$ cat config.mk
export PLATFORM = asap7
export DESIGN_NAME = keypad_scan_ctrl
export DESIGN_NICKNAME = d
export VERILOG_FILES = /design/src/rtl/keypad_scan_ctrl.sv
export SDC_FILE = /design/constraint.sdc
export NUM_CORES = 1
export LEC_CHECK = 0
export ABC_AREA = 1
export ABC_CLOCK_PERIOD_IN_PS = 581
export BUFFER_PORTS_ARGS = -buffer_cell BUFx4_ASAP7_75t_R
export CAP_MARGIN = 10
export CORE_UTILIZATION = 31
export CORNER = BC
export CTS_BUF_LIST = BUFx2_ASAP7_75t_R
export DETAILED_ROUTE_END_ITERATION = 8
export GPL_ROUTABILITY_DRIVEN = 0
export GPL_TIMING_DRIVEN = 0
export PLACE_DENSITY_LB_ADDON = 0.08
export SLEW_MARGIN = 10
export SYNTH_ARGS = -nofsm -noshare
export SYNTH_HDL_FRONTEND = slang
export SYNTH_SLANG_ARGS = --single-unit
$ cat constraint.sdc
# times in ps, capacitances in fF
create_clock -name clk -period 581 [get_ports clk]
set_input_delay 58.1 -clock clk [delete_from_list [all_inputs] [get_ports clk]]
set_output_delay 58.1 -clock clk [all_outputs]
set_load 0.5 [all_outputs]
$ cat src/rtl/keypad_scan_ctrl.sv
// Column-scanning controller for a 4x3 key matrix. Debounces press and release
// and hands one encoded key per physical press to the consumer via valid/ack.
module keypad_scan_ctrl #(
  parameter int SCAN_DIV   = 16,
  parameter int DBC_CYCLES = 8
) (
  input  logic       clk,
  input  logic       rst_n,
  input  logic [3:0] row_n,
  output logic [2:0] col_n,
  output logic [3:0] key_code,
  output logic       key_valid,
  input  logic       key_ack,
  output logic       overrun
);

  localparam int DW = (SCAN_DIV > 1) ? $clog2(SCAN_DIV) : 1;
  localparam int SW = $clog2(DBC_CYCLES);

  localparam logic [DW-1:0] DWELL_LAST  = DW'(SCAN_DIV - 1);
  localparam logic [SW-1:0] STABLE_LAST = SW'(DBC_CYCLES - 1);

  localparam logic [1:0] ST_SCAN     = 2'd0;
  localparam logic [1:0] ST_DEBOUNCE = 2'd1;
  localparam logic [1:0] ST_HOLD     = 2'd2;
  localparam logic [1:0] ST_RELEASE  = 2'd3;

  localparam logic [2:0] COL0_N   = 3'b110;
  localparam logic [3:0] ROWS_IDLE = 4'b1111;

  logic [3:0]    r_rs_meta;
  logic [3:0]    r_rs;
  logic [1:0]    r_state;
  logic [2:0]    r_col_n;
  logic [DW-1:0] r_dwell;
  logic [SW-1:0] r_stable;
  logic [3:0]    r_pattern;
  logic [3:0]    r_key_code;
  logic          r_key_valid;
  logic          r_overrun;

  logic [2:0]    w_col_next_n;
  logic          w_single_low;
  logic [3:0]    w_code;

  function automatic logic [1:0] row_index(input logic [3:0] pat);
    case (pat)
      4'b1110: row_index = 2'd0;
      4'b1101: row_index = 2'd1;
      4'b1011: row_index = 2'd2;
      default: row_index = 2'd3;
    endcase
  endfunction

  function automatic logic [1:0] col_index(input logic [2:0] cn);
    case (cn)
      3'b110:  col_index = 2'd0;
      3'b101:  col_index = 2'd1;
      default: col_index = 2'd2;
    endcase
  endfunction

  // Index = row*3 + col; positions 9..11 are CANCEL, 0 and START.
  function automatic logic [3:0] encode_key(input logic [1:0] row, input logic [1:0] col);
    logic [3:0] idx;
    idx = 4'(row) * 4'd3 + 4'(col);
    case (idx)
      4'd9:    encode_key = 4'hA;
      4'd10:   encode_key = 4'h0;
      4'd11:   encode_key = 4'hB;
      default: encode_key = idx + 4'd1;
    endcase
  endfunction

  // One-hot-low column drive rotated as a register, so col_n never glitches.
  assign w_col_next_n = {r_col_n[1:0], r_col_n[2]};
  assign w_single_low = ($countones(~r_rs) == 1);
  assign w_code       = encode_key(row_index(r_pattern), col_index(r_col_n));

  always_ff @(posedge clk or negedge rst_n) begin
    if (!rst_n) begin
      r_rs_meta   <= ROWS_IDLE;
      r_rs        <= ROWS_IDLE;
      r_state     <= ST_SCAN;
      r_col_n     <= COL0_N;
      r_dwell     <= '0;
      r_stable    <= '0;
      r_pattern   <= ROWS_IDLE;
      r_key_code  <= 4'h0;
      r_key_valid <= 1'b0;
      r_overrun   <= 1'b0;
    end else begin
      r_rs_meta <= row_n;
      r_rs      <= r_rs_meta;
      r_overrun <= 1'b0;

      // NOTE: non-blocking assignments resolve last-write-wins, so an accept
      // further down overrides this ack clear on the same edge.
      if (r_key_valid && key_ack) r_key_valid <= 1'b0;

      case (r_state)
        ST_SCAN: begin
          if (r_dwell == DWELL_LAST) begin
            r_dwell <= '0;
            if (w_single_low) begin
              r_pattern <= r_rs;
              r_stable  <= '0;
              r_state   <= ST_DEBOUNCE;
            end else begin
              r_col_n <= w_col_next_n;
            end
          end else begin
            r_dwell <= r_dwell + 1'b1;
          end
        end

        ST_DEBOUNCE: begin
          if (r_rs != r_pattern) begin
            r_col_n <= w_col_next_n;
            r_dwell <= '0;
            r_state <= ST_SCAN;
          end else if (r_stable == STABLE_LAST) begin
            r_state <= ST_HOLD;
            if (!r_key_valid || key_ack) begin
              r_key_code  <= w_code;
              r_key_valid <= 1'b1;
            end else begin
              r_overrun <= 1'b1;
            end
          end else begin
            r_stable <= r_stable + 1'b1;
          end
        end

        ST_HOLD: begin
          if (r_rs == ROWS_IDLE) begin
            r_stable <= '0;
            r_state  <= ST_RELEASE;
          end
        end

        ST_RELEASE: begin
          if (r_rs != ROWS_IDLE) begin
            r_state <= ST_HOLD;
          end else if (r_stable == STABLE_LAST) begin
            r_state <= ST_SCAN;
            r_col_n <= COL0_N;
            r_dwell <= '0;
          end else begin
            r_stable <= r_stable + 1'b1;
          end
        end

        default: r_state <= ST_SCAN;
      endcase
    end
  end

  assign col_n     = r_col_n;
  assign key_code  = r_key_code;
  assign key_valid = r_key_valid;
  assign overrun   = r_overrun;

endmodule

==> summary.md, run 1 <==
| Metric | Value |
|---|---|
| Status | finished clean |
| Nets | 266 |
| WL final | 405 um |
| CP Cell Sequence | INVx2 -> NOR2x1 -> OAI21x1 -> XOR2x2 -> NAND2x1 -> AOI21x1 -> XOR2x1 -> AOI21x1 |
| GRT Total Usage | 4.149% |
| IO buf count | 15 |
| Min-Delay Path Depth | 1 |
| Final Hold Viols | 0 |
| Final core occ | 38.57% |
| Ys Warns | 1 |
| FF-to-FF setup slack | 365 ps |
| Num CTS Buffers | 5 |
| Area grow syn2layout | 18.97% |
| I/O pin count | 16 |
| # DRC | 0 |
| Synth top area share | 40.44% |
| Worst EP arrival | 242 ps |
| Critical path startpoint category | flop |
| Hold Path End | r_rs_meta[1] |
| Max Clock Freq | 4637 MHz |
| Height of the die | 11.52 um |
| Pleak | 17.05 nW |
| Max FO, Critical Path | 5 |
| Row count | 34 |
| Most frequent cells in the layout | INVx1 (31), NAND2x1 (31), DFFASRHQNx1 (30), TIEHIx1 (30), NOR2x1 (28) |
| Worst setup margin | 365.4 ps |
| Cell family with most CP delay | flip-flops |
| Post-synth top area cell | DFFASRHQNx1 |
| Reg2Reg Depth | 8 |
| Chip width | 11.52 um |
| H-Tree Depth | 2 |
| Cells after DPL | 320 |
| Gr ovfl total | 0 |
| Crit-path max cell delay | 63 ps |
| R2r endpoint | key_code[1] |
| Vias in the first global route | 1,649 |
| Overall Power | 0.3217 mW |
| Post-synth cell types | 26 |
| CTS tree | done |
| Initial DRT Pass Iterations | 3 |
| CP max stage cell | DFFASRHQNx1 |
| Mapped Area | 28.13 um^2 |
| Via density | 5.027 |
| DRT antenna net count | 0 |
| Power per cell area | 9614 nW/um^2 |
| Die area | 132.8 um^2 |
| Post-cts sizing count | 0 |
| Share of layout cells above drive strength 1 | 21.15% |
| Max Cap Viol | 0 |
| Worst R2R Start | r_pattern[2] |
| Root buf cell | BUFx2 |
| Final setup fails | 0 |
| Post-synthesis instance total | 208 |
| Buf/Inv on CP | 1 |
| Vias | 1,649 |
| Fin Hold WS | 22.34 ps |
| Layout Cells excl Fill | 328 |
| Routed len/inst | 1.235 um |
| Iteration-0 DRC Markers | 17 |
| First-pass GRT wire length | 721 um |
| Synth Register Bits | 30 |
| Largest net degree at the start of global routing | 31 |
| Largest cells by area after synthesis | DFFASRHQNx1 (40%), NAND2x1 (9.6%), NOR2x1 (8.7%) |
| Buffer levels on the longest clock path | 2 |
| Maximum VDD drop | 0.001372 V |
| Final period utilization | 37.12% |
| DP Worst Slack | 365.8 ps |
| Top cell by count, worst path | AOI21x1 |
| Worst Tran Pin Value | 65.29 ps |
| CTS clk-pin slew, worst paths | 22 ps |
| Core Box Area | 86.75 um^2 |
| Worst skew pair latency | 37 ps |
| Placed instance area | 32.91 um^2 |
| Max Slew Vio Count | 0 |
| Design Area, Final | 33.46 um^2 |
| Register area share after synthesis | 40.44% |
| Hold Path Class | in -> reg |
| Setup_tns | 0 ps |
| Hold Startpoint | row_n[1] |
| Worst EP required | 608 ps |
| RSZ-0062 raised after global routing | no |
| Ant diodes | 0 |
| Starting Density | 32.42% |
| Setup crit end kind | flop |
| Hold_buf cts | 0 |
| WS Path Type | reg -> reg |
| Tmin final | 215.6 ps |
| Relative slew slack | 79.60% |
| Syn avg cell area | 0.1352 um^2 |
| Setup Skew | 3.832 ps |
| CTS sink count | 30 |
| Post-CTS Repair Setup Buffers | 0 |
| Dpl hpwl | 322.9 um |
layout make-up:
| cell class | count | area (um^2) |
|---|---|---|
| clock buffers | 6 | 0.4374 |
| clock inverters | 2 | 0.1166 |
| well taps | 68 | 1.983 |
| tie cells | 30 | 1.312 |
| inverters | 38 | 1.779 |
| plain buffers | 1 | 0.1458 |
| fillers | 457 | 53.29 |
| repair buffers | 15 | 1.531 |
| flip-flops and latches | 30 | 11.37 |
| multi-input cells | 138 | 14.78 |
power breakdown:
part	internal [mW]	switching [mW]	leakage, nW
Combinational	0.0717	0.0984	13.3
Clock	0.0149	0.0279	0.326
Sequential	0.0859	0.0229	3.39
Total	0.172	0.149	17.1
logic make-up (layout without fill, tap and decap cells):
group | after synthesis | after routing | synth area share, %
AO/OA/AOI/OAI | 43 | 43 | 17.00
flip-flops | 30 | 30 | 40.44
other | 1 | 30 | 0.1555
buffers and inverters | 39 | 62 | 6.843
XOR/XNOR | 12 | 12 | 7.154
AND/OR/NAND/NOR | 83 | 83 | 28.41
worst reg2reg max path, stage delays in order (launching register included):
cell and delay, ps:
DFFASRHQNx1 63, INVx2 19, NOR2x1 15, OAI21x1 23, XOR2x2 29, NAND2x1 15
AOI21x1 11, XOR2x1 20, AOI21x1 9
cell usage after synthesis:
cell	number
AOI22x1	3
NOR2x1	28
INVx2	6
NAND3x1	3
AND4x1	1
DFFASRHQNx1	30
BUFx6f	1
INVx1	31
OAI22x1	1
OA21x2	4
AND2x2	7
NOR2x2	3
NAND2x2	4
XOR2x1	2
OR4x1	1
AO21x1	10
AOI21x1	12
XOR2x2	5
NAND2x1	31
XNOR2x1	4
OAI21x1	13
AND3x1	4
TIEHIx1	1
INVx3	1
NOR3x1	1
XNOR2x2	1
worst max path at each step:
stage	startpoint	endpoint	slack (ps)	cells after the start
CTS	r_pattern[2]	key_code[1]	364	8
global route	r_pattern[2]	key_code[1]	355	8
floorplan	r_pattern[1]	key_code[1]	376	8
finish	r_pattern[2]	key_code[1]	365	8
detailed placement	r_pattern[2]	key_code[1]	366	8
global placement	r_pattern[2]	key_code[1]	366	8
sequential cells by signal (all words and copies together) (netlist names):
name / count
overrun: 1
r_rs: 4
r_pattern: 4
key_code: 4
r_state: 2
key_valid: 1
col_n: 3
r_rs_meta: 4
r_dwell: 4
r_stable: 3
layer usage:
layer  global-route usage [%]  routed length, um
M7                          0                  0
M6                          0                  0
M5                      1.206                  9
M4                      1.524                 18
M3                      8.229                197
M2                      9.313                180
(Power assumes the default switching activity.)
==> run 2, diff against run 1 <==
--- a/config.mk
+++ b/config.mk
@@ -6,7 +6,7 @@
 export NUM_CORES = 1
 export LEC_CHECK = 0
 export ABC_AREA = 1
-export ABC_CLOCK_PERIOD_IN_PS = 581
+export ABC_CLOCK_PERIOD_IN_PS = 190
 export BUFFER_PORTS_ARGS = -buffer_cell BUFx4_ASAP7_75t_R
 export CAP_MARGIN = 10
 export CORE_UTILIZATION = 31
==> constraint.sdc (replaced) <==
# times in ps, capacitances in fF
create_clock -name clk -period 190 [get_ports clk]
set_input_delay 19 -clock clk [delete_from_list [all_inputs] [get_ports clk]]
set_output_delay 19 -clock clk [all_outputs]
set_load 0.5 [all_outputs]
==> run 2 against run 1 <==
The run now ends with setup timing unresolved. Die area unchanged. Sequential share of layout area decreased by 4.7 points. Clock power rose to 3.3 times the previous value. Register-to-register slack got worse by 380 ps. Wire length increased by 8.9%. Critical path type unchanged.
==> summary.md, run 2 (same netlist as run 1, synthesis figures left out) <==
| Metric | Value |
|---|---|
| Status | finished, violations left |
| Failing checks | setup timing |
| Die area | 132.8 um^2 (unchanged) |
| Most common cell after layout, fill and taps aside | BUFx3 |
| Worst skew pair latency | 39 ps (about the same) |
| Max Slew Vio Count | 0 (unchanged) |
| Area grow syn2layout | 38.15% |
| Vias | 1,856 (+13%) |
| Final Hold Viols | 0 (unchanged) |
| Relative slew slack | 77.28% (-2.3 points) |
| Setup Skew | 3.746 ps (-0.08627 ps) |
| I/O pin count | 16 (unchanged) |
| Placed instance area | 33.02 um^2 (+0.35%) |
| Worst EP required | 225 ps (-382 ps) |
| Power per cell area | 28,730 nW/um^2 (+200%) |
| Max Clock Freq | 4863 MHz (+4.9%) |
| Final period utilization | 108.2% (+71 points) |
| Hold Path Class | in -> reg |
| Final core occ | 44.79% (+6.2 points) |
| R2r endpoint | col_n[0] |
| Dpl hpwl | 318.4 um (-1.4%) |
| Max FO, Critical Path | 6 (+1) |
| DRT antenna net count | 0 (unchanged) |
| Reg2Reg Depth | 9 (+1) |
| Vias in the first global route | 1,871 (+13%) |
| Worst EP arrival | 241 ps (about the same) |
| Busiest grt layer | M2 |
| Routed len/inst | 1.170 um (-5.3%) |
| Final setup fails | 19 (+19) |
| Worst R2R Start | r_pattern[3] |
| Sequential cell area | 11.37 um^2 (unchanged) |
| Initial DRT Pass Iterations | 4 (+1) |
| GRT Total Usage | 4.445% (+0.30 points) |
| WL final | 441 um (+8.9%) |
| Setup_tns | -176.2 ps (-176.2 ps) |
| Buffer levels on the longest clock path | 2 (unchanged) |
| Ant diodes | 0 (unchanged) |
| Nets | 315 (+18%) |
| Max Cap Viol | 0 (unchanged) |
| Critical path startpoint category | flop |
| WS Path Type | reg -> reg |
| Root buf cell | BUFx2 |
| Height of the die | 11.52 um (unchanged) |
| Share of layout cells above drive strength 1 | 38.51% (+17 points) |
| Num CTS Buffers | 5 (unchanged) |
| IO buf count | 15 (unchanged) |
| Design Area, Final | 38.86 um^2 (+16%) |
| Starting Density | 32.42% (unchanged) |
| Chip width | 11.52 um (unchanged) |
| Worst Tran Pin Value | 72.71 ps (+7.419 ps) |
| # DRC | 0 (unchanged) |
| Worst setup margin | -15.65 ps (-381.0 ps) |
| Maximum VDD drop | 0.005475 V (+300%) |
| First-pass GRT wire length | 780 um (+8.2%) |
| GR M2 Demand/Resource | 9.709% (+0.40 points) |
| Min-Delay Path Depth | 3 (+2) |
| CTS clk-pin slew, worst paths | 25 ps (+3 ps) |
| # fillers | 495 (+8.3%) |
| Largest net degree at the start of global routing | 31 (unchanged) |
| CTS tree | done |
| H-Tree Depth | 2 (unchanged) |
| Setup crit end kind | flop |
| Most frequent cells in the layout | BUFx3 (32), DFFASRHQNx1 (30), TIEHIx1 (30), INVx1 (29), NOR2x1 (24) |
| M3 Use GR | 8.914% (+0.69 points) |
| DP Worst Slack | -24.01 ps (-389.8 ps) |
| Hold Path End | r_rs_meta[0] |
| Core Box Area | 86.75 um^2 (unchanged) |
| Area of the multi-input gates | 15.67 um^2 (+6.0%) |
| Via density | 4.923 (-2.1%) |
| M4 Use GR | 1.733% (+0.21 points) |
| FF-to-FF setup slack | -16 ps (-381 ps) |
| RSZ-0062 raised after global routing | yes |
| Tmin final | 205.7 ps (-9.994 ps) |
| Gr ovfl total | 0 (unchanged) |
| CTS sink count | 30 (unchanged) |
| Pleak | 22.81 nW (+34%) |
| Iteration-0 DRC Markers | 23 (+6) |
| Row count | 34 (unchanged) |
| Hold Startpoint | row_n[0] |
[run 2: cell count changes in the layout (fill, tap and decap cells not counted), moves of 4 or more]
cell | previous run | this run
BUFx2 | 6 | 17
NOR2x1 | 28 | 24
NAND2x2 | 4 | 12
BUFx3 | 0 | 32
NOR2x2 | 3 | 7
BUFx6f | 1 | 6
NAND2x1 | 31 | 23
[run 2: worst max path at each step]
stage / startpoint / to / slack [ps] / cells past startpoint
3_3_place_gp: r_pattern[1] / key_code[2] / -24 / 8
6_report: r_pattern[3] / col_n[0] / -16 / 9
2_1_floorplan: r_pattern[1] / key_code[2] / -14 / 8
4_1_cts: r_pattern[0] / col_n[0] / -16 / 9
5_1_grt: r_rs[0] / r_stable[1] / -21 / 9
3_5_place_dp: r_pattern[1] / key_code[2] / -24 / 8
[run 2: area by class of cell]
class / instances / area share [%]
clock inverter: 3 / 0.6379
tap: 68 / 5.103
timing repair buffer: 64 / 15.27
inverter: 38 / 4.690
buffer: 1 / 0.3752
tie: 30 / 3.377
clock buffer: 5 / 0.9381
sequential: 30 / 29.27
multi-input combinational: 138 / 40.34
[run 2: per-stage QoR]
step	power (mW)	cells	hold slack, ps
6_report	1.116	377	5.279
5_1_grt	1.167	377	1.844
4_1_cts	1.098	367	0.1835
3_5_place_dp	0.8654	320	25.27
3_3_place_gp	0.8649	320	25.28
2_1_floorplan	0.8010	237	-6.792
[run 2: timing repair]
item,in CTS,in global routing
setup buffers,29,8
hold buffers,10,2
setup endpoints to repair,18,19
hold endpoints to repair,32,5
gates resized for setup,8,10
cloned,0,0
pin swaps,21,21
[run 2: where the power goes]
part	leakage [nW]	switching [mW]	total [mW]	internal, mW
combinational	19.0	0.354	0.657	0.304
clock	0.397	0.0945	0.140	0.0451
sequential	3.39	0.0567	0.319	0.262
[run 2: layer usage]
layer  wire length (um)  vias up
M3                  224       39
M5                    9        0
M4                   22       12
M6                    0        0
M2                  185     1002
M1                    -      803
M7                    0        -
[run 2: worst max-delay path, stage by stage (launching register included)]
cell         delay, ps
DFFASRHQNx1         61
XNOR2x1             22
NAND2x1             15
NOR2x2              13
NAND2x2             14
AND3x1              22
BUFx6f              17
NAND2x2             13
NAND2x1             14
OAI21x1              9
==> run 3, diff against run 2 <==
--- a/config.mk
+++ b/config.mk
@@ -5,7 +5,6 @@
 export SDC_FILE = /design/constraint.sdc
 export NUM_CORES = 1
 export LEC_CHECK = 0
-export ABC_AREA = 1
 export ABC_CLOCK_PERIOD_IN_PS = 190
 export BUFFER_PORTS_ARGS = -buffer_cell BUFx4_ASAP7_75t_R
 export CAP_MARGIN = 10
@@ -16,6 +15,7 @@
 export GPL_ROUTABILITY_DRIVEN = 0
 export GPL_TIMING_DRIVEN = 0
 export PLACE_DENSITY_LB_ADDON = 0.08
+export REMOVE_ABC_BUFFERS = 1
 export SLEW_MARGIN = 10
 export SYNTH_ARGS = -nofsm -noshare
 export SYNTH_HDL_FRONTEND = slang
==> run 3 against run 2 <==
Via count decreased by 5.9%. The run still ends with setup timing unresolved. Design area decreased by 17%. Highest routed layer unchanged. Critical path depth decreased by 2. Critical path type unchanged. Wire length increased by 5.4%. Clock-buffer cell count unchanged. Register-to-register slack improved by 6 ps.
==> summary.md, run 3 <==
| Metric | Value |
|---|---|
| DR WL M4 | 22 um (unchanged) |
| Worst setup margin | -9.505 ps (+6.145 ps) |
| Max Slew Vio Count | 0 (unchanged) |
| Logic pwr share | 50.5% (-8.4 points) |
| Synth Register Bits | 30 (unchanged) |
| Max Clock Freq | 5012 MHz (+3.1%) |
| Post-synth top cells | DFFASRHQNx1 (30), INVx1 (26), OA21x2 (18), NOR2x1 (11), NAND2x1 (10) |
| Worst R2R Start | r_rs[1] |
| Dpl hpwl | 323.7 um (+1.7%) |
| Maximum VDD drop | 0.004230 V (-23%) |
| Hold Path Class | in -> reg |
| Ys Warns | 1 (unchanged) |
| Num CTS Buffers | 5 (unchanged) |
| Buffer levels on the longest clock path | 2 (unchanged) |
| Final setup fails | 12 (-7) |
| Register area share after synthesis | 44.55% (+4.1 points) |
| Hold Path End | overrun |
| GRT Total Usage | 5.122% (+0.68 points) |
| Largest cells by area after synthesis | DFFASRHQNx1 (45%), OA21x2 (7.2%), INVx1 (4.5%) |
| Height of the die | 11.07 um (-3.9%) |
| Core Box Area | 80.35 um^2 (-7.4%) |
| Psw | 0.3727 mW (-26%) |
| Initial DRT Pass Iterations | 2 (-2) |
| Worst Setup SP | r_rs[1] |
| Max Cap Viol | 0 (unchanged) |
| Row count | 33 (-2.9%) |
| Pint | 0.5722 mW (-6.4%) |
| Gr ovfl total | 0 (unchanged) |
| Post-synthesis instance total | 179 (-14%) |
| Iteration-0 DRC Markers | 26 (+13%) |
| CTS sink count | 30 (unchanged) |
| DRT antenna net count | 0 (unchanged) |
| Placed instance area | 29.16 um^2 (-12%) |
| Vias in the first global route | 1,798 (-3.9%) |
| Chip width | 11.07 um (-3.9%) |
| I/O pin count | 16 (unchanged) |
| Failing checks | setup timing |
| Setup Skew | 4.048 ps (+0.3014 ps) |
| Largest net degree at the start of global routing | 31 (unchanged) |
| Area grow syn2layout | 26.84% |
| Main synth FF type | DFFASRHQNx1 |
| M3 wire len | 242 um (+8.0%) |
| Overall Power | 0.9449 mW (-15%) |
| Mapped Area | 25.53 um^2 (-9.2%) |
| Routed len/inst | 1.467 um (+25%) |
| Synth async-reset ratio | 100.0% (unchanged) |
| Design Area, Final | 32.38 um^2 (-17%) |
| Clock power frac | 15.1% (+2.6 points) |
| Most frequent cells in the layout | DFFASRHQNx1 (30), TIEHIx1 (30), INVx1 (25), OA21x2 (18), BUFx3 (18) |
| Share of layout cells above drive strength 1 | 39.84% (+1.3 points) |
| Final Hold Viols | 0 (unchanged) |
| Nets | 257 (-18%) |
| WL final | 465 um (+5.4%) |
| First-pass GRT wire length | 817 um (+4.7%) |
| R2r endpoint | col_n[0] |
| CTS clk-pin slew, worst paths | 25 ps (about the same) |
| Worst skew pair latency | 39 ps (about the same) |
| # DRC | 0 (unchanged) |
| Via density | 5.511 (+12%) |
| Post-synth cell types | 33 (+27%) |
| Vias | 1,747 (-5.9%) |
| Post-synth top area cell | DFFASRHQNx1 |
| Die area | 122.6 um^2 (-7.7%) |
| Most common cell in the synthesized netlist | DFFASRHQNx1 |
| Sw Ratio | 39.44% (-5.8 points) |
| Syn avg cell area | 0.1426 um^2 (+5.5%) |
| Power per cell area | 29,180 nW/um^2 (+1.6%) |
| H-Tree Depth | 2 (unchanged) |
| Relative slew slack | 75.31% (-2.0 points) |
| RSZ-0062 raised after global routing | yes |
| Max FO, Critical Path | 5 (-1) |
| Synth top area share | 44.55% (+4.1 points) |
| IO buf count | 15 (unchanged) |
| Final period utilization | 105.0% (-3.2 points) |
| Status | finished, violations left |
| Root buf cell | BUFx2 |
| Pleak | 16.98 nW (-26%) |
| Tmin final | 199.5 ps (-6.145 ps) |
| Setup crit end kind | flop |
| Power share of the sequential group | 34.4% (+5.8 points) |
| Starting Density | 31.77% (-0.65 points) |
| Worst EP required | 215 ps (-11 ps) |
| WS Path Type | reg -> reg |
| Reg2Reg Depth | 7 (-2) |
| FF-to-FF setup slack | -10 ps (+6 ps) |
| Hold Startpoint | key_ack |
| Wire length on M2 | 189 um (+2.2%) |
| Worst Tran Pin Value | 79.01 ps (+6.298 ps) |
| Critical path startpoint category | flop |
| Min-Delay Path Depth | 3 (unchanged) |
| Ant diodes | 0 (unchanged) |
| CTS tree | done |
| Worst EP arrival | 224 ps (-17 ps) |
-- run 3: logic make-up after synthesis --
kind of cell / count (synthesis) / synth area share (%)
XOR/XNOR: 8 / 5.140
buffers and inverters: 37 / 8.966
AND/OR/NAND/NOR: 60 / 21.87
other: 1 / 0.1713
flip-flops: 30 / 44.55
AO/OA/AOI/OAI: 43 / 19.30
-- run 3: how the worst max path moves through the flow --
stage                        to  slack, ps  cells after the start
floorplan           key_code[1]        -28                      5
global placement    key_code[1]        -42                      5
finish                 col_n[0]        -10                      7
CTS                    col_n[0]         -9                      7
detailed placement  key_code[1]        -42                      5
global route           col_n[0]        -16                      7
-- run 3: what timing repair did --
action / 4_1_cts / 5_1_grt
hold endpoints to repair: 34 / 1
setup buffers: 18 / 1
gates cloned: 1 / 0
pin swaps: 6 / 4
setup endpoints to repair: 22 / 18
hold buffers: 9 / 1
resized for setup: 5 / 0
-- run 3: layout make-up --
cell class	count	area, um^2
clock buffer	5	0.3645
multi-input combinational	112	11.97
inverter	27	1.210
sequential	30	11.37
tap	66	1.925
fill	427	47.97
tie	30	1.312
clock inverter	3	0.2479
timing repair buffer	44	3.980
-- run 3: critical path: stages (launching register included) --
cell         delay (ps)
DFFASRHQNx1          51
BUFx3                22
XNOR2x2              22
AOI211x1             19
BUFx3                20
OA31x2               20
NOR2x1               13
OA21x2               19
-- run 3: power by group through the flow --
stage,sequential (mW),combinational (mW),clock [mW]
after global routing,0.329,0.503,0.152
after detailed placement,0.372,0.385,0
final,0.325,0.477,0.143
after global placement,0.369,0.379,0
after CTS,0.326,0.480,0.146
after floorplan,0.359,0.331,0
-- run 3: metal layers --
| layer | track usage, % | vias to the layer above | share of wire [%] |
|---|---|---|---|
| M3 | 10.82 | 49 | 52 |
| M6 | 0 | 0 | 0 |
| M5 | 1.468 | 0 | 2.4 |
| M4 | 1.741 | 9 | 4.7 |
| M2 | 10.85 | 986 | 41 |
| M1 | - | 703 | - |
| M7 | 0 | - | 0 |
-- run 3: metrics by stage --
step / cells / worst slack (ps) / setup TNS [ps] / utilization, % / hold slack, ps
6_report: 317 / -9.505 / -56.73 / 40.30 / 5.654
3_3_place_gp: 279 / -42.07 / -396.2 / 36.29 / 25.27
5_1_grt: 317 / -15.55 / -150.0 / 40.30 / 3.483
2_1_floorplan: 198 / -28.38 / -191.6 / - / -6.792
4_1_cts: 315 / -8.801 / -53.19 / 40.10 / 1.257
3_5_place_dp: 279 / -42.24 / -407.7 / 36.29 / 25.31
